`src/rtl/lsu_mem_unit.sv`:
```
// Memory-stage load/store unit: turns execute-stage requests into word-aligned
// req/gnt/rvalid data-memory transactions and returns extended load data to write-back.
module lsu_mem_unit #(
  parameter int unsigned TIMEOUT = 16
) (
  input  logic        clk,
  input  logic        rst_n,
  input  logic        req_valid,
  input  logic        req_we,
  input  logic [2:0]  func3,
  input  logic [31:0] addr,
  input  logic [31:0] store_data,
  output logic        stall,
  output logic [31:0] load_data,
  output logic        load_valid,
  output logic        access_err,
  output logic        mem_req,
  output logic        mem_we,
  output logic [31:0] mem_addr,
  output logic [31:0] mem_wdata,
  output logic [3:0]  mem_wstrb,
  input  logic        mem_gnt,
  input  logic        mem_rvalid,
  input  logic [31:0] mem_rdata,
  output logic [1:0]  dbg_state
);

  typedef enum logic [1:0] {
    S_IDLE = 2'd0,
    S_REQ  = 2'd1,
    S_RESP = 2'd2,
    S_DONE = 2'd3
  } state_e;

  localparam int unsigned CW = $clog2(TIMEOUT + 1);
  localparam logic [CW-1:0] TIMEOUT_L = CW'(TIMEOUT);

  state_e        state_q, state_d;
  logic [CW-1:0] cnt_q, cnt_d, cnt_inc;
  logic          err_q;
  logic          we_q;
  logic [2:0]    f3_q;
  logic [1:0]    off_q;
  logic [31:0]   mem_addr_q, mem_wdata_q, load_data_q;
  logic [3:0]    mem_wstrb_q;

  logic          op_legal, op_misal;
  logic [3:0]    wstrb_new;
  logic [31:0]   wdata_new;
  logic [31:0]   rd_shift, rd_ext;
  logic          accept, capture, timeout_hit;

  // Request decode: width/sign legality and natural alignment.
  always_comb begin
    op_legal = 1'b0;
    case (func3)
      3'b000, 3'b001, 3'b010: op_legal = 1'b1;
      3'b100, 3'b101:         op_legal = ~req_we;
      default:                op_legal = 1'b0;
    endcase
    op_misal = ((func3[1:0] == 2'b01) && addr[0]) ||
               ((func3[1:0] == 2'b10) && (addr[1:0] != 2'b00));
  end

  always_comb begin
    wstrb_new = 4'b0000;
    wdata_new = 32'h0;
    if (req_we) begin
      case (func3[1:0])
        2'b00: begin
          wstrb_new = 4'b0001 << addr[1:0];
          wdata_new = {4{store_data[7:0]}};
        end
        2'b01: begin
          wstrb_new = 4'b0011 << addr[1:0];
          wdata_new = {2{store_data[15:0]}};
        end
        default: begin
          wstrb_new = 4'b1111;
          wdata_new = store_data;
        end
      endcase
    end
  end

  // Load lane extraction uses the offset and width latched at request time.
  always_comb begin
    rd_shift = mem_rdata >> {off_q, 3'b000};
    case (f3_q)
      3'b000:  rd_ext = {{24{rd_shift[7]}}, rd_shift[7:0]};
      3'b001:  rd_ext = {{16{rd_shift[15]}}, rd_shift[15:0]};
      3'b100:  rd_ext = {24'h0, rd_shift[7:0]};
      3'b101:  rd_ext = {16'h0, rd_shift[15:0]};
      default: rd_ext = rd_shift;
    endcase
  end

  // Handshake: mem_req stays high through REQ; the request is taken in a cycle
  // with mem_gnt=1. Read data is accepted in any REQ/RESP cycle where the grant
  // has happened (same cycle or later) and mem_rvalid=1; rvalid elsewhere is ignored.
  assign cnt_inc = cnt_q + 1'b1;

  always_comb begin
    state_d     = state_q;
    cnt_d       = cnt_q;
    stall       = 1'b0;
    mem_req     = 1'b0;
    load_valid  = 1'b0;
    access_err  = 1'b0;
    accept      = 1'b0;
    capture     = 1'b0;
    timeout_hit = 1'b0;
    case (state_q)
      S_IDLE: begin
        if (req_valid) begin
          if (!op_legal || op_misal) begin
            access_err = 1'b1;
          end else begin
            stall   = 1'b1;
            accept  = 1'b1;
            cnt_d   = '0;
            state_d = S_REQ;
          end
        end
      end
      S_REQ: begin
        mem_req = 1'b1;
        stall   = 1'b1;
        cnt_d   = cnt_inc;
        if (mem_gnt && we_q) begin
          state_d = S_DONE;
        end else if (mem_gnt && mem_rvalid) begin
          capture = 1'b1;
          state_d = S_DONE;
        end else if (cnt_inc == TIMEOUT_L) begin
          timeout_hit = 1'b1;
          state_d     = S_DONE;
        end else if (mem_gnt) begin
          state_d = S_RESP;
        end
      end
      S_RESP: begin
        stall = 1'b1;
        cnt_d = cnt_inc;
        if (mem_rvalid) begin
          capture = 1'b1;
          state_d = S_DONE;
        end else if (cnt_inc == TIMEOUT_L) begin
          timeout_hit = 1'b1;
          state_d     = S_DONE;
        end
      end
      S_DONE: begin
        load_valid = ~we_q & ~err_q;
        access_err = err_q;
        state_d    = S_IDLE;
      end
      default: state_d = S_IDLE;
    endcase
  end

  always_ff @(posedge clk or negedge rst_n) begin
    if (!rst_n) begin
      state_q     <= S_IDLE;
      cnt_q       <= '0;
      err_q       <= 1'b0;
      we_q        <= 1'b0;
      f3_q        <= 3'b000;
      off_q       <= 2'b00;
      mem_addr_q  <= 32'h0;
      mem_wdata_q <= 32'h0;
      mem_wstrb_q <= 4'b0000;
      load_data_q <= 32'h0;
    end else begin
      state_q <= state_d;
      cnt_q   <= cnt_d;
      if (accept) begin
        err_q       <= 1'b0;
        we_q        <= req_we;
        f3_q        <= func3;
        off_q       <= addr[1:0];
        mem_addr_q  <= {addr[31:2], 2'b00};
        mem_wdata_q <= wdata_new;
        mem_wstrb_q <= wstrb_new;
      end
      if (capture) begin
        load_data_q <= rd_ext;
      end
      if (timeout_hit) begin
        err_q       <= 1'b1;
        load_data_q <= 32'h0;
      end
    end
  end

  assign mem_we    = we_q;
  assign mem_addr  = mem_addr_q;
  assign mem_wdata = mem_wdata_q;
  assign mem_wstrb = mem_wstrb_q;
  assign load_data = load_data_q;
  assign dbg_state = state_q;

endmodule

```
`config.mk`:
```
export PLATFORM = ihp-sg13g2
export DESIGN_NAME = lsu_mem_unit
export DESIGN_NICKNAME = d
export VERILOG_FILES = /design/src/rtl/lsu_mem_unit.sv
export SDC_FILE = /design/constraint.sdc
export NUM_CORES = 1
export LEC_CHECK = 0
export ABC_CLOCK_PERIOD_IN_PS = 1650
export BUFFER_PORTS_ARGS = -buffer_cell sg13g2_buf_4
export CORE_ASPECT_RATIO = 0.75
export CORE_MARGIN = 20
export CORE_UTILIZATION = 30
export DETAILED_ROUTE_END_ITERATION = 10
export PLACE_DENSITY = 0.53
export SLEW_MARGIN = 25
export SYNTH_ARGS = -nofsm -noshare
export SYNTH_HDL_FRONTEND = slang
export SYNTH_SLANG_ARGS = --single-unit
```
`constraint.sdc`:
```
create_clock -name clk -period 1.65 [get_ports clk]
set_input_delay 0.33 -clock clk [delete_from_list [all_inputs] [get_ports clk]]
set_output_delay 0.33 -clock clk [all_outputs]
set_load 0.05 [all_outputs]
```
`ihp-sg13g2_excerpts/config.mk`:
```
# From ihp-sg13g2/config.mk (excerpt)
# A value set with ?= is a default, which the design's own settings replace.
export DONT_USE_CELLS += \
sg13g2_lgcp_1 \
sg13g2_sighold \
sg13g2_slgcp_1 \
sg13g2_dfrbp_2
export IO_PLACER_V ?= Metal2
export IO_PLACER_H ?= Metal3
export MIN_ROUTING_LAYER    ?= Metal2
export MAX_ROUTING_LAYER    ?= Metal5
```
`ihp-sg13g2_excerpts/tech.lef`:
```
# From ihp-sg13g2/lef/sg13g2_tech.lef (excerpt)
LAYER Metal2
  TYPE ROUTING ;
  DIRECTION VERTICAL ;
  PITCH 0.48 ;
  WIDTH 0.20 ;
END Metal2
LAYER Metal3
  TYPE ROUTING ;
  DIRECTION HORIZONTAL ;
  PITCH 0.42 ;
  WIDTH 0.20 ;
END Metal3
LAYER Metal4
  TYPE ROUTING ;
  DIRECTION VERTICAL ;
  PITCH 0.48 ;
  WIDTH 0.20 ;
END Metal4
LAYER Metal5
  TYPE ROUTING ;
  DIRECTION HORIZONTAL ;
  PITCH 0.42 ;
  WIDTH 0.20 ;
END Metal5
# From ihp-sg13g2/lef/sg13g2_stdcell.lef (excerpt)
SITE CoreSite
  CLASS CORE ;
  SIZE 0.48 BY 3.78 ;
END CoreSite
```
`ihp-sg13g2_excerpts/setRC.tcl`:
```
# From ihp-sg13g2/setRC.tcl (excerpt)
# kohm/um and pF/um, for estimates until the routed wires are extracted.
set_layer_rc -layer Metal2 -resistance 2.53519E-03 -capacitance 1.69121E-04
set_layer_rc -layer Metal3 -resistance 1.54329E-03 -capacitance 1.82832E-04
set_layer_rc -layer Metal4 -resistance 6.31424E-04 -capacitance 1.66454E-04
set_layer_rc -layer Metal5 -resistance 6.84051E-04 -capacitance 8.57431E-05
set_wire_rc -signal -resistance 2.07259E-03 -capacitance 1.73072E-04
set_wire_rc -clock -resistance 2.48603E-03 -capacitance 1.44812E-04
```
`ihp-sg13g2_excerpts/cells.lib`:
```
/* Parts of the Liberty data used for synthesis and timing (excerpt, values as in the source).
   Cells: for some kinds of gate, the type with the most total area after synthesis of the first
   run. It also covers part of the worst setup path after synthesis of the first run. Some of that
   path's arcs have their delay table, with only the index points near the path's slews and loads.
   Where several tables fit an arc's edges, the slowest sets its delay; tables that set no delay on
   this path are left out. Everything else is left out. */
/* ihp-sg13g2/lib/sg13g2_stdcell_typ_1p20V_25C.lib */
library (sg13g2_stdcell_typ_1p20V_25C) {
  delay_model : table_lookup;
  capacitive_load_unit (1,pf);
  leakage_power_unit : "1pW";
  time_unit : "1ns";
  voltage_unit : "1V";
  nom_temperature : 25;
  nom_voltage : 1.2;
  operating_conditions (sg13g2_stdcell_typ_1p20V_25C) {
    process : 1;
    temperature : 25;
    voltage : 1.2;
  }
  lu_table_template (TIMING_DELAY_7x7ds1) {
    variable_1 : input_net_transition;
    variable_2 : total_output_net_capacitance;
  }
  cell (sg13g2_a21oi_1) {
    area : 9.072;
    cell_leakage_power : 114.477;
    pin (Y) {
      direction : "output";
      function : "!((A1*A2)+B1)";
      timing () {
        related_pin : "B1";
        timing_sense : negative_unate;
        timing_type : combinational;
        when : "(A1 * !A2)";
        cell_rise (TIMING_DELAY_7x7ds1) {
          index_1 ("0.0186, 0.0966");
          index_2 ("0.039, 0.0648");
          values ( \
            "0.26846, 0.41776", \
            "0.303945, 0.453705" \
          );
        }
      }
    }
    pin (A1) {
      direction : "input";
      capacitance : 0.00301392;
    }
    pin (A2) {
      direction : "input";
      capacitance : 0.00304949;
    }
    pin (B1) {
      direction : "input";
      capacitance : 0.00287829;
    }
  }
  cell (sg13g2_a221oi_1) {
    area : 14.5152;
    pin (Y) {
      direction : "output";
      function : "!((A1*A2)+(B1*B2)+C1)";
      timing () {
        related_pin : "A1";
        timing_sense : negative_unate;
        timing_type : combinational;
        when : "(A2 * B1 * !B2 * !C1)";
        cell_rise (TIMING_DELAY_7x7ds1) {
          index_1 ("0.0186, 0.0966, 0.174");
          index_2 ("0.001, 0.0234, 0.039");
          values ( \
            "0.10679, 0.30735, 0.444921", \
            "0.135137, 0.3378, 0.475713", \
            "0.154811, 0.360753, 0.498959" \
          );
        }
      }
    }
    pin (A1) {
      direction : "input";
      capacitance : 0.00296655;
    }
    pin (A2) {
      direction : "input";
      capacitance : 0.00300247;
    }
    pin (B1) {
      direction : "input";
      capacitance : 0.00292453;
    }
    pin (B2) {
      direction : "input";
      capacitance : 0.00302059;
    }
    pin (C1) {
      direction : "input";
      capacitance : 0.0028559;
    }
  }
  cell (sg13g2_buf_8) {
    area : 23.5872;
    pin (X) {
      direction : "output";
      function : "A";
      timing () {
        related_pin : "A";
        timing_sense : positive_unate;
        timing_type : combinational;
        cell_fall (TIMING_DELAY_7x7ds1) {
          index_1 ("0.0186, 0.0966");
          index_2 ("0.001, 0.1872, 0.312");
          values ( \
            "0.0630408, 0.128584, 0.164302", \
            "0.100198, 0.166951, 0.202729" \
          );
        }
      }
    }
    pin (A) {
      direction : "input";
      capacitance : 0.00856578;
    }
  }
  cell (sg13g2_dfrbpq_1) {
    area : 48.9888;
    cell_leakage_power : 510.516;
    pin (Q) {
      direction : "output";
      function : "IQ";
    }
    pin (CLK) {
      direction : "input";
      capacitance : 0.00276968;
    }
    pin (D) {
      direction : "input";
      capacitance : 0.00141962;
    }
    pin (RESET_B) {
      direction : "input";
      capacitance : 0.00508666;
    }
    ff (IQ,IQN) {
      clear : "RESET_B'";
      clocked_on : "CLK";
      next_state : "D";
    }
  }
  cell (sg13g2_mux2_1) {
    area : 18.144;
    cell_leakage_power : 246.339;
    pin (X) {
      direction : "output";
      function : "(!S*A0)+(S*A1)";
    }
    pin (A0) {
      direction : "input";
      capacitance : 0.00278055;
    }
    pin (A1) {
      direction : "input";
      capacitance : 0.00288461;
    }
    pin (S) {
      direction : "input";
      capacitance : 0.00505031;
    }
  }
  cell (sg13g2_nand3_1) {
    area : 9.072;
    cell_leakage_power : 87.1848;
    pin (Y) {
      direction : "output";
      function : "!(A*B*C)";
    }
    pin (A) {
      direction : "input";
      capacitance : 0.00287977;
    }
    pin (B) {
      direction : "input";
      capacitance : 0.00300949;
    }
    pin (C) {
      direction : "input";
      capacitance : 0.00297917;
    }
  }
  cell (sg13g2_o21ai_1) {
    area : 9.072;
    cell_leakage_power : 126.64;
    pin (Y) {
      direction : "output";
      function : "!((A1+A2)*B1)";
    }
    pin (A1) {
      direction : "input";
      capacitance : 0.00337155;
    }
    pin (A2) {
      direction : "input";
      capacitance : 0.0033406;
    }
    pin (B1) {
      direction : "input";
      capacitance : 0.00320963;
    }
  }
  cell (sg13g2_or2_2) {
    area : 10.8864;
    pin (X) {
      direction : "output";
      function : "(A+B)";
      timing () {
        related_pin : "A";
        timing_sense : positive_unate;
        timing_type : combinational;
        cell_rise (TIMING_DELAY_7x7ds1) {
          index_1 ("0.0186, 0.0966, 0.174");
          index_2 ("0.001, 0.0468");
          values ( \
            "0.0665774, 0.138187", \
            "0.108122, 0.1805", \
            "0.136502, 0.211023" \
          );
        }
      }
    }
    pin (A) {
      direction : "input";
      capacitance : 0.00245609;
    }
    pin (B) {
      direction : "input";
      capacitance : 0.00228363;
    }
  }
}
```
Word-level counts from Yosys, hierarchy flattened
Cells that the tools add are included.
Storage, ports and cells
  output and inout bits: 107
  bits in registers: 112
  word-level logic and storage cells: 95
  bits of input ports: 105
Cells by class
  reductions and logical operators: 20
  mux-type cells: 40
  bitwise logic cells: 4
  add/sub/neg operators: 1
  shift-type cells: 3
  equal/unequal tests: 17
Operators by type and width (count)
  $pmux W32 S4: 1
  $mux W32: 3
  $pmux W32 S2: 1
  $shr A32 B5 Y32: 1
  $mux W1: 16
  $mux W2: 8
  $eq A3 B3 Y1 const B: 4
  $mux W5: 2
  $pmux W1 S2: 5
  $pmux W5 S2: 1
  $pmux W2 S4: 1
  $pmux W4 S2: 1
  $reduce_bool A2 Y1: 4
  $eq A2 B2 Y1 const B: 3
  $eq A3 B1 Y1 const B: 2
  $logic_not A3 Y1: 2
  $add A5 B1 Y5 const B: 1
  $eq A5 B5 Y1 const B: 1
  $ne A5 B5 Y1 const B: 1
  $eq A2 B1 Y1 const B: 2
  $logic_and A1 B1 Y1: 4
  $logic_not A2 Y1: 2
  $mux W4: 1
  $ne A2 B2 Y1 const B: 2
  12 further kinds: 16

Logic depth before layout (Yosys ltp)
Gate-level depths: netlist of the first run.
  word-level depth: 10
  gate-level depth with buffers: 9
  gate-level depth less buffers: 6

Worst setup path before layout of the first run
No wires, ideal clock.
  path type: input-to-output
  start point: input addr[0]
  end point: output stall
  data required time: 1.320 ns
  stages on the path: 5
  slack: 0.243 ns
  data arrival time: 1.077 ns
  buffers on the path: 1
  cell sequence: buf_8 > a221oi_1 > or2_2 > a21oi_1 > a21oi_1
On the way
  longest elaborated chain between the ends: 7
  elaborated cells on any way between the ends: 8
  those cells by class: mux (3); reduce/logical (5)
RTL lines
  start: declaration: line 11  | input logic [31:0] addr,
  $reduce_bool A2 Y1: line 62  | ((func3[1:0] == 2'b10) && (addr[1:0] != 2'b00));
  $logic_and A1 B1 Y1: line 62
  $logic_or A1 B1 Y1 *: line 61  | op_misal = ((func3[1:0] == 2'b01) && addr[0]) ||
  $logic_or A1 B1 Y1 *: line 116  | if (!op_legal || op_misal) begin
  $mux W1 *: line 116
  $mux W1 *: line 115  | if (req_valid) begin
  $pmux W1 S2 *: line 113  | case (state_q)
  end: declaration: line 13  | output logic stall,
Mark *: on every way between the ends. The rest lies on a longest branch, timed or not.

Final worst setup path of the first run
  start point: input func3[0]
  end point: output stall
On the way
  longest elaborated chain between the ends: 8
  elaborated cells on any way between the ends: 18
  those cells by class: eq/ne (6); mux (4); reduce/logical (8)
RTL lines
  start: declaration: line 10  | input logic [2:0] func3,
  $eq A3 B1 Y1 (tied with other cells): line 56  | case (func3)
  $reduce_or A3 Y1 / $reduce_or A2 Y1 (equally long branches): line 56
  $pmux W1 S2: line 56
  $logic_not A1 Y1: line 116
  $logic_or A1 B1 Y1 *: line 116
  $mux W1 *: line 116
  $mux W1 *: line 115
  $pmux W1 S2 *: line 113
Marked as above.

Cells and area after synthesis of the first run, for the excerpt's cell types
Instances and area
  dfrbpq_1: count 112, area 5486.7 um^2
  mux2_1: count 70, area 1270.1 um^2
  o21ai_1: count 74, area 671.3 um^2
  nand3_1: count 40, area 362.9 um^2
  a21oi_1: count 34, area 308.4 um^2
  buf_8: count 12, area 283.0 um^2
  a221oi_1: count 1, area 14.5 um^2
  or2_2: count 1, area 10.9 um^2
  types not in the excerpt (27): count 217, area 2007.6 um^2
  total: count 561, area 10415.5 um^2

Cell delays on the worst setup path before layout of the first run
No wires, ideal clock.
Launch
  path type: input-to-output
  input arrival: 0.3300 ns
Arcs
  buf_8: timing arc A -> X, edge in and out fall -> fall, input slew 0.0000 ns, load 0.0238 pF, arc delay 0.0622 ns, arrival at the output 0.3922 ns
  a221oi_1: timing arc A1 -> Y, edge in and out fall -> rise, input slew 0.0239 ns, load 0.0024 pF, arc delay 0.1216 ns, arrival at the output 0.5138 ns
  or2_2: timing arc A -> X, edge in and out rise -> rise, input slew 0.0998 ns, load 0.0124 pF, arc delay 0.1274 ns, arrival at the output 0.6412 ns
  a21oi_1: timing arc A2 -> Y, edge in and out rise -> fall, input slew 0.0417 ns, load 0.0028 pF, arc delay 0.0601 ns, arrival at the output 0.7013 ns
  a21oi_1: timing arc B1 -> Y, edge in and out fall -> rise, input slew 0.0396 ns, load 0.0558 pF, arc delay 0.3754 ns, arrival at the output 1.0767 ns
End of the path
  data arrival time: 1.0767 ns
  data required time: 1.3200 ns
  slack: 0.2433 ns

==> results of run 1 <==
kinds of logic after synthesis:
logic type	count (synthesis)	share of synthesized area (%)
AO/OA/AOI/OAI	146	13.65
XOR/XNOR	2	0.2787
multiplexers	70	12.19
AND/OR/NAND/NOR	142	12.26
other	1	0.06968
buffers and inverters	88	8.867
flip-flops	112	52.68
worst min-delay path, stage by stage:
cell	delay (ns)
buf_4	0.07
nand3_1	0.04
o21ai_1	0.04
stage by stage:
| stage | total power [mW] | instances |
|---|---|---|
| after global routing | 14.14 | 821 |
| after floorplan | 9.273 | 562 |
| final | 13.52 | 821 |
| after global placement | 11.34 | 804 |
| after CTS | 13.67 | 821 |
| after detailed placement | 11.40 | 804 |
layer usage:
| layer | GRT usage [%] | vias up |
|---|---|---|
| Metal2 | 15.51 | 2221 |
| Metal5 | 0 | - |
| Metal3 | 13.52 | 52 |
| Metal1 | - | 2545 |
| Metal4 | 0 | 0 |
synthesized netlist by cell type, types with 3 or more instances:
master / n / area [um2]
nand4_1: 3 / 32.66
nand3_1: 40 / 362.9
inv_1: 43 / 234.1
a21oi_1: 34 / 308.4
nor2_1: 10 / 72.58
a21o_1: 10 / 127.0
mux2_1: 70 / 1270
buf_4: 4 / 58.06
nand2_1: 34 / 246.8
buf_2: 11 / 99.79
nand2_2: 11 / 119.8
nor3_1: 3 / 27.22
buf_8: 12 / 283.0
o21ai_1: 74 / 671.3
buf_1: 14 / 101.6
buf_16: 3 / 136.1
nor2b_1: 17 / 154.2
nand2b_1: 11 / 99.79
dfrbpq_1: 112 / 5487
a22oi_1: 25 / 271.2
where the power goes:
part	internal (mW)	switching, mW
logic	2.16	3.24
registers	5.35	0.549
clock network	1.45	0.768
total	8.96	4.56
sequential cells by signal, summed over array words and instances, names as in the netlist:
| name | cells |
|---|---|
| off_q | 2 |
| cnt_q | 5 |
| f3_q | 3 |
| dbg_state | 2 |
| mem_addr | 30 |
| err_q | 1 |
| mem_wstrb | 4 |
| mem_we | 1 |
| mem_wdata | 32 |
| load_data | 32 |
layout make-up:
cell class,instances,share of cell area (%)
timing repair buffer,286,25.77
multi-input combinational,360,28.29
inverter,44,1.733
tie,2,0.1027
clock buffer,17,5.300
sequential,112,38.81
path summary, 6_finish.rpt:
check / endpoint / cells past startpoint / startpoint / slack [ns]
hold reg to reg: mem_wstrb[0]$_DFFE_PN0P_ / 2 / mem_wstrb[0]$_DFFE_PN0P_ / 0.28
max in group asynchronous: dbg_state[1]$_DFFE_PN0P_ / 3 / rst_n / 0.91
setup reg to reg: mem_wdata[4]$_DFFE_PN0P_ / 7 / dbg_state[0]$_DFFE_PN0P_ / 0.35
min in group asynchronous: mem_wdata[4]$_DFFE_PN0P_ / 1 / rst_n / 0.25
hold / removal: mem_wdata[3]$_DFFE_PN0P_ / 3 / store_data[3] / 0.22
setup / recovery: stall / 6 / func3[0] / 0.21
==> impl_metrics.env, run 1 <==
export IMPL_cts_made_buffers=17
export IMPL_setup_tns_ns=0
export IMPL_cts_sinks=112
export IMPL_wl_metal2_mm=13.03
export IMPL_skew_ns=0.005075
export IMPL_critPathBufInv=2
export IMPL_post_route_drc_count=0
export IMPL_cts_hold_buf=0
export IMPL_drt_iter0_drc=234
export IMPL_die_x_um=255.2
export IMPL_slew_violations=0
export IMPL_synth_ff_type="dfrbpq_1"
export IMPL_fin_crit_sh_pct=87.15
export IMPL_cts_setup_buffers=0
export IMPL_crit_family="compound AO/OA/AOI/OAI gates"
export IMPL_cp_cell_sequence="buf_4 -> a221oi_1 -> or2_2 -> a21oi_1 -> a21oi_1 -> buf_4"
export IMPL_critPathMaxStageDelay_ns=0.18
export IMPL_drive_gt1_share_pct=31.79
export IMPL_grt_pass1_wl_mm=40.87
export IMPL_avgSynthCellArea_um2=18.57
export IMPL_p_leak_nw=1312
export IMPL_portBuffers=209
export IMPL_crit_fanout=8
export IMPL_ys_seq_area_share_pct=52.68
export IMPL_grt_max_degree=17
export IMPL_endpoint_kind="output port"
export IMPL_ir_worst_vdd_mv=18.85
export IMPL_status="finished with violations"
export IMPL_stdcell_area_um2=14140
export IMPL_die_h_um=201.4
export IMPL_ant_nets=0
export IMPL_nNetsFinal=928
export IMPL_ys_types=35
export IMPL_setup_viol=0
export IMPL_drv_fanout=1
export IMPL_final_cell_mix="211 x buf_4, 112 x dfrbpq_1, 74 x o21ai_1, 70 x mux2_1, 63 x buf_1"
export IMPL_grt_use_total_pct=7.216
export IMPL_syn_inst=561
export IMPL_holdWs_ns=0.2162
export IMPL_coreArea_um2=33250
export IMPL_critical_path_class="in2out"
export IMPL_layout_commonest_cell="buf_4"
export IMPL_slew_headroom_pct=81.05
export IMPL_hold_viol=0
export IMPL_place_congestion=0.6019
export IMPL_drt_pass1_iterations=4
export IMPL_grt_pass1_vias=5325
export IMPL_dp_hpwl_mm=23.44
export IMPL_worstSkewPairLatency_ns=0.30
export IMPL_wl_per_cell_um=33.60
export IMPL_maxCapViolations=0
export IMPL_dr_wl_metal4_um=181
export IMPL_metal3RoutedLength_mm=14.38
export IMPL_finalWirelength_mm=27.59
export IMPL_ios=212
export IMPL_synth_warnings=1
export IMPL_ff_latch_area_um2=5487
export IMPL_via_count=4818
export IMPL_cts_tree="built"
export IMPL_worst_slew_pin_slew_ns=0.4752
export IMPL_max_clock_path_buffers=2
export IMPL_min_path_type="in2reg"
export IMPL_vias_per_cell=5.868
export IMPL_slowest_stage="buf_4"
export IMPL_diodes=0
export IMPL_fmaxAchievable_ghz=0.6954
export IMPL_dieArea_um2=51380
export IMPL_path_clk_slew_ns=0.03
export IMPL_power_density_nw_per_um2=956.3
export IMPL_multi_input_area_um2=3999
export IMPL_place_ws_ns=0.07400
export IMPL_ys_ff_latch=112
export IMPL_cts_resized=0
export IMPL_rsz0062_at_grt="false"
export IMPL_n_tap_cell=0
export IMPL_post_route_util_pct=42.52
export IMPL_syn_area_um2=10420
export IMPL_violations="max-fanout violations"
export IMPL_rows=41
export IMPL_cts_max_level=4
export IMPL_place_area_um2=13390
export IMPL_grt_ovfl_total=0
export IMPL_nFillCells=1993
export IMPL_setup_slack_ns=0.2120
export IMPL_top_layer_used="Metal4"
export IMPL_start_util_pct=31.33
export IMPL_cp_data_required_time_ns=1.32
export IMPL_antenna_found_initial=0
export IMPL_cp_start_kind="primary input"
export IMPL_fin_crit_ns=1.438
export IMPL_cts_root_buf="buf_8"
export IMPL_area_growth_pct=35.73
export IMPL_crit_arrival_ns=1.11
No activity file was read; power rests on OpenSTA's default activity.
==> run 2, diff against run 1 <==
ABC_CLOCK_PERIOD_IN_PS = 1200   (was 1650)
CORE_UTILIZATION = 47   (was 30)
PLACE_DENSITY = 0.8   (was 0.53)
clock period = 1.2 ns   (was 1.65 ns; I/O delays follow)
==> impl_metrics.env, run 2 (synthesized netlist as in run 1, its figures left out) <==
export IMPL_place_area_um2=13810
export IMPL_cts_sinks=112
export IMPL_cts_root_buf="buf_8"
export IMPL_min_path_type="in2reg"
export IMPL_dieArea_um2=35800
export IMPL_whs_path_depth=3
export IMPL_fin_crit_sh_pct=103.8
export IMPL_area_growth_pct=45.58
export IMPL_top_layer_used="Metal4"
export IMPL_ios=212
export IMPL_worst_slew_pin_slew_ns=0.2414
export IMPL_ir_worst_vdd_mv=22.01
export IMPL_r2r_start="dbg_state[1]$_DFFE_PN0P_"
export IMPL_cts_hold_buf=0
export IMPL_critPathBufInv=3
export IMPL_start_util_pct=48.73
export IMPL_reg2reg_setup_slack_ns=-0.05
export IMPL_metal3RoutedLength_mm=12.51
export IMPL_violations="max-fanout violations, negative setup slack"
export IMPL_drt_iter0_drc=251
export IMPL_drive_gt1_share_pct=33.90
export IMPL_crit_family="simple AND/OR/NAND/NOR gates"
export IMPL_p_leak_nw=547.2
export IMPL_grt_ovfl_total=0
export IMPL_grt_max_degree=17
export IMPL_place_congestion=0.6161
export IMPL_nFillCells=917
export IMPL_cts_made_buffers=17
export IMPL_hold_viol=0
export IMPL_vias_per_cell=5.893
export IMPL_regToRegEndpoint="mem_wdata[24]$_DFFE_PN0P_"
export IMPL_hold_end="mem_wdata[3]$_DFFE_PN0P_"
export IMPL_nNetsFinal=975
export IMPL_fmaxAchievable_ghz=0.8028
export IMPL_cp_data_required_time_ns=1.36
export IMPL_portBuffers=209
export IMPL_cts_max_level=4
export IMPL_grt_pass1_wl_mm=40.41
export IMPL_fin_crit_ns=1.246
export IMPL_worstSkewPairLatency_ns=0.30
export IMPL_setup_viol=6
export IMPL_status="finished with violations"
export IMPL_slowest_stage="dfrbpq_2"
export IMPL_power_density_nw_per_um2=1273
export IMPL_diodes=0
export IMPL_post_route_drc_count=0
export IMPL_finalNonFillerCells=882
export IMPL_cp_cell_sequence="or2_1 -> or2_1 -> buf_2 -> nor2b_2 -> buf_8 -> buf_16 -> nand3_1 -> o21ai_1"
export IMPL_dr_wl_metal4_um=491
export IMPL_critPathMaxStageDelay_ns=0.20
export IMPL_cts_tree="built"
export IMPL_wl_metal2_mm=14.05
export IMPL_drv_fanout=1
export IMPL_skew_ns=0.006209
export IMPL_max_clock_path_buffers=2
export IMPL_maxCapViolations=0
export IMPL_grt_pass1_vias=5580
export IMPL_placed_cells=829
export IMPL_setup_tns_ns=-0.1738
export IMPL_final_cell_mix="214 x buf_4, 109 x dfrbpq_1, 92 x buf_1, 74 x o21ai_1, 70 x mux2_1"
export IMPL_worstRegToRegCells=8
export IMPL_grt_use_total_pct=9.967
export IMPL_finalPower_mw=19.30
export IMPL_antenna_found_initial=0
export IMPL_drt_pass1_iterations=4
export IMPL_crit_arrival_ns=1.41
export IMPL_path_clk_slew_ns=0.03
export IMPL_rows=33
export IMPL_place_ws_ns=-0.1496
export IMPL_finalWirelength_mm=27.05
export IMPL_critPathLaunch="dbg_state[1]$_DFFE_PN0P_"
export IMPL_via_count=5198
export IMPL_die_x_um=211.9
export IMPL_layout_commonest_cell="buf_4"
export IMPL_coreArea_um2=21380
export IMPL_n_tap_cell=0
export IMPL_slew_violations=0
export IMPL_crit_path_frequent_cell="or2_1"
export IMPL_cp_start_kind="flip-flop"
export IMPL_setup_slack_ns=-0.04564
export IMPL_wl_per_cell_um=30.67
export IMPL_die_h_um=168.9
export IMPL_rsz0062_at_grt="true"
export IMPL_min_from="store_data[3]"
export IMPL_stdcell_area_um2=15160
export IMPL_crit_fanout=8
export IMPL_slew_headroom_pct=90.37
export IMPL_ant_nets=0
export IMPL_critical_path_class="reg2reg"
export IMPL_dp_hpwl_mm=21.83
export IMPL_endpoint_kind="flip-flop"
-- run 2: worst max-delay path by stage --
| stage | depth (start not counted) | end |
|---|---|---|
| finish | 8 | mem_wdata[24]$_DFFE_PN0P_ |
| global route | 8 | mem_wdata[24]$_DFFE_PN0P_ |
| CTS | 4 | access_err |
| detailed placement | 8 | mem_wdata[6]$_DFFE_PN0P_ |
| global placement | 8 | mem_wdata[5]$_DFFE_PN0P_ |
| floorplan | 4 | access_err |
-- run 2: per-layer routing --
metal,vias up,GRT usage [%]
Metal5,-,0
Metal4,0,0
Metal3,117,16.61
Metal2,2425,24.08
Metal1,2656,-
-- run 2: report_power, final --
group | internal (mW) | switching (mW)
registers | 7.36 | 0.741
logic | 3.36 | 4.64
clock network | 2.13 | 1.07
-- run 2: cell type report --
class / count / area [um2] / share of cell area [%]
tie: 2 / 14.52 / 0.09572
clock buffer: 31 / 851.0 / 5.611
inverter: 44 / 244.9 / 1.615
sequential: 112 / 5492 / 36.22
multi-input combinational: 360 / 4017 / 26.49
timing repair buffer: 333 / 4545 / 29.97
-- run 2: per-stage QoR --
step           util, %  hold slack (ns)
6_report         70.94           0.1207
5_1_grt          70.94           0.1008
4_1_cts          69.21           0.1052
3_5_place_dp     64.62           0.2810
3_3_place_gp     64.62           0.2801
2_1_floorplan        -           0.2841
-- run 2: tightest hold or removal path, stage by stage --
cell and delay, ns:
buf_4 0.07, nand3_1 0.04, o21ai_1 0.04
-- run 2: timing repair --
item,4_1_cts,5_1_grt
setup buffers,11,14
setup endpoints to repair,36,57
cloned,0,0
pin swaps,6,13
resized for setup,9,28
==> run 3, diff against run 2 <==
PLACE_DENSITY = 0.79   (was 0.8)
SKIP_LAST_GASP = 1   (was default)
==> impl_metrics.env, run 3 (synthesized netlist as in run 1, its figures left out) <==
export IMPL_status="finished with violations"
export IMPL_violations="max-fanout violations, negative setup slack"
export IMPL_setup_viol=24
export IMPL_critPathBufInv=4
export IMPL_cp_start_kind="flip-flop"
export IMPL_wl_per_cell_um=31.96
export IMPL_drv_fanout=1
export IMPL_n_tap_cell=0
export IMPL_grt_pass1_wl_mm=41.13
export IMPL_cts_max_level=4
export IMPL_slew_violations=0
export IMPL_metal3RoutedLength_mm=13.05
export IMPL_critical_path_class="reg2reg"
export IMPL_cts_sinks=112
export IMPL_skew_ns=0.002921
export IMPL_slew_headroom_pct=89.56
export IMPL_drt_iter0_drc=238
export IMPL_maxCapViolations=0
export IMPL_vias_per_cell=6.027
export IMPL_dr_wl_metal4_um=917
export IMPL_slowest_stage="dfrbpq_2"
export IMPL_worstSkewPairLatency_ns=0.30
export IMPL_whs_path_depth=2
export IMPL_antenna_found_initial=0
export IMPL_grt_use_total_pct=10.20
export IMPL_grt_pass1_vias=5536
export IMPL_post_route_util_pct=71.79
export IMPL_setup_slack_ns=-0.05722
export IMPL_layout_commonest_cell="buf_4"
export IMPL_cts_hold_buf=0
export IMPL_rsz0062_at_grt="true"
export IMPL_grt_max_degree=17
export IMPL_rows=33
export IMPL_nNetsFinal=975
export IMPL_portBuffers=209
export IMPL_place_congestion=0.6117
export IMPL_endpoint_kind="flip-flop"
export IMPL_start_util_pct=48.73
export IMPL_stdcell_area_um2=15350
export IMPL_fin_crit_sh_pct=104.8
export IMPL_finalWirelength_mm=28.19
export IMPL_via_count=5316
export IMPL_dp_hpwl_mm=22.69
export IMPL_crit_path_frequent_cell="buf_2"
export IMPL_min_path_type="in2reg"
export IMPL_cp_depth=9
export IMPL_post_route_drc_count=0
export IMPL_p_leak_nw=540.9
export IMPL_final_cell_mix="217 x buf_4, 110 x dfrbpq_1, 76 x buf_1, 74 x o21ai_1, 70 x mux2_1"
export IMPL_grt_ovfl_total=0
export IMPL_ios=212
export IMPL_drt_pass1_iterations=4
export IMPL_worstRegToRegCells=9
export IMPL_area_growth_pct=47.33
export IMPL_cp_data_required_time_ns=1.38
export IMPL_crit_arrival_ns=1.44
export IMPL_worst_slew_pin_slew_ns=0.2619
export IMPL_diodes=0
export IMPL_nFillCells=901
export IMPL_hold_viol=0
export IMPL_critPathMaxStageDelay_ns=0.19
export IMPL_cts_tree="built"
export IMPL_path_clk_slew_ns=0.03
export IMPL_cp_cell_sequence="buf_2 -> buf_2 -> nor2b_2 -> buf_2 -> a21o_2 -> and2_2 -> nand2_2 -> buf_8 -> nand2_1"
export IMPL_place_area_um2=13900
export IMPL_crit_family="buffers and inverters"
export IMPL_cts_made_buffers=17
export IMPL_die_h_um=168.9
export IMPL_fin_crit_ns=1.257
export IMPL_coreArea_um2=21380
export IMPL_dieArea_um2=35800
export IMPL_drive_gt1_share_pct=35.71
export IMPL_max_clock_path_buffers=2
export IMPL_wl_metal2_mm=14.19
export IMPL_die_x_um=211.9
export IMPL_ant_nets=0
export IMPL_ir_worst_vdd_mv=16.24
export IMPL_fmaxAchievable_ghz=0.7954
export IMPL_cts_root_buf="buf_8"
export IMPL_place_ws_ns=-0.2553
export IMPL_power_density_nw_per_um2=1273
export IMPL_crit_fanout=7
## run 3: changes by cell type in the layout (fill, tap and decap cells not counted), moves of 3 or more
cell   change
buf_4      +3
buf_1     -16
buf_8      +7
buf_2      +5
## run 3: power breakdown
part,switching (mW),internal [mW]
sequential,0.745,7.36
combinational,4.71,3.51
clock,1.08,2.13
## run 3: through the flow
step / cells / hold slack (ns) / setup TNS (ns) / power [mW]
floorplan: 562 / 0.2841 / -0.1491 / 12.78
global placement: 834 / 0.2826 / -0.4029 / 15.74
detailed placement: 837 / 0.2805 / -4.658 / 15.94
CTS: 874 / 0.1054 / -1.466 / 19.29
global route: 882 / 0.09848 / -4.262 / 20.28
finish: 882 / 0.1323 / -0.8611 / 19.53
## run 3: layer usage
metal / part of all wire (%) / track usage (%) / up-vias
Metal2: 50 / 24.37 / 2493
Metal5: 0.085 / 0 / -
Metal1: - / - / 2660
Metal3: 46 / 17.22 / 159
Metal4: 3.3 / 0 / 4
## run 3: final cells by class
| cell class | instances | area (um2) | area share [%] |
|---|---|---|---|
| tie cells | 2 | 14.52 | 0.09458 |
| clock buffers | 31 | 851.0 | 5.545 |
| flip-flops and latches | 112 | 5490 | 35.78 |
| repair buffers | 333 | 4728 | 30.81 |
| inverters | 44 | 244.9 | 1.596 |
| multi-input cells | 360 | 4017 | 26.18 |
## run 3: worst paths after layout
path	startpoint	endpoint	slack [ns]
setup / recovery	dbg_state[1]$_DFFE_PN0P_	load_data[21]$_DFFE_PN0P_	-0.06
hold / removal	addr[15]	mem_addr[15]$_DFFE_PN0P_	0.13
setup reg to reg	dbg_state[1]$_DFFE_PN0P_	load_data[21]$_DFFE_PN0P_	-0.06
hold reg to reg	mem_wstrb[0]$_DFFE_PN0P_	mem_wstrb[0]$_DFFE_PN0P_	0.30
max in group asynchronous	rst_n	mem_wdata[24]$_DFFE_PN0P_	0.52
min in group asynchronous	rst_n	mem_wdata[20]$_DFFE_PN0P_	0.15
## run 3: repair_timing
| item | in CTS | in global routing |
|---|---|---|
| endpoints found under the setup margin | 17 | 87 |
| pin swaps | 4 | 9 |
| setup buffers | 7 | 8 |
| gates resized for setup | 8 | 42 |
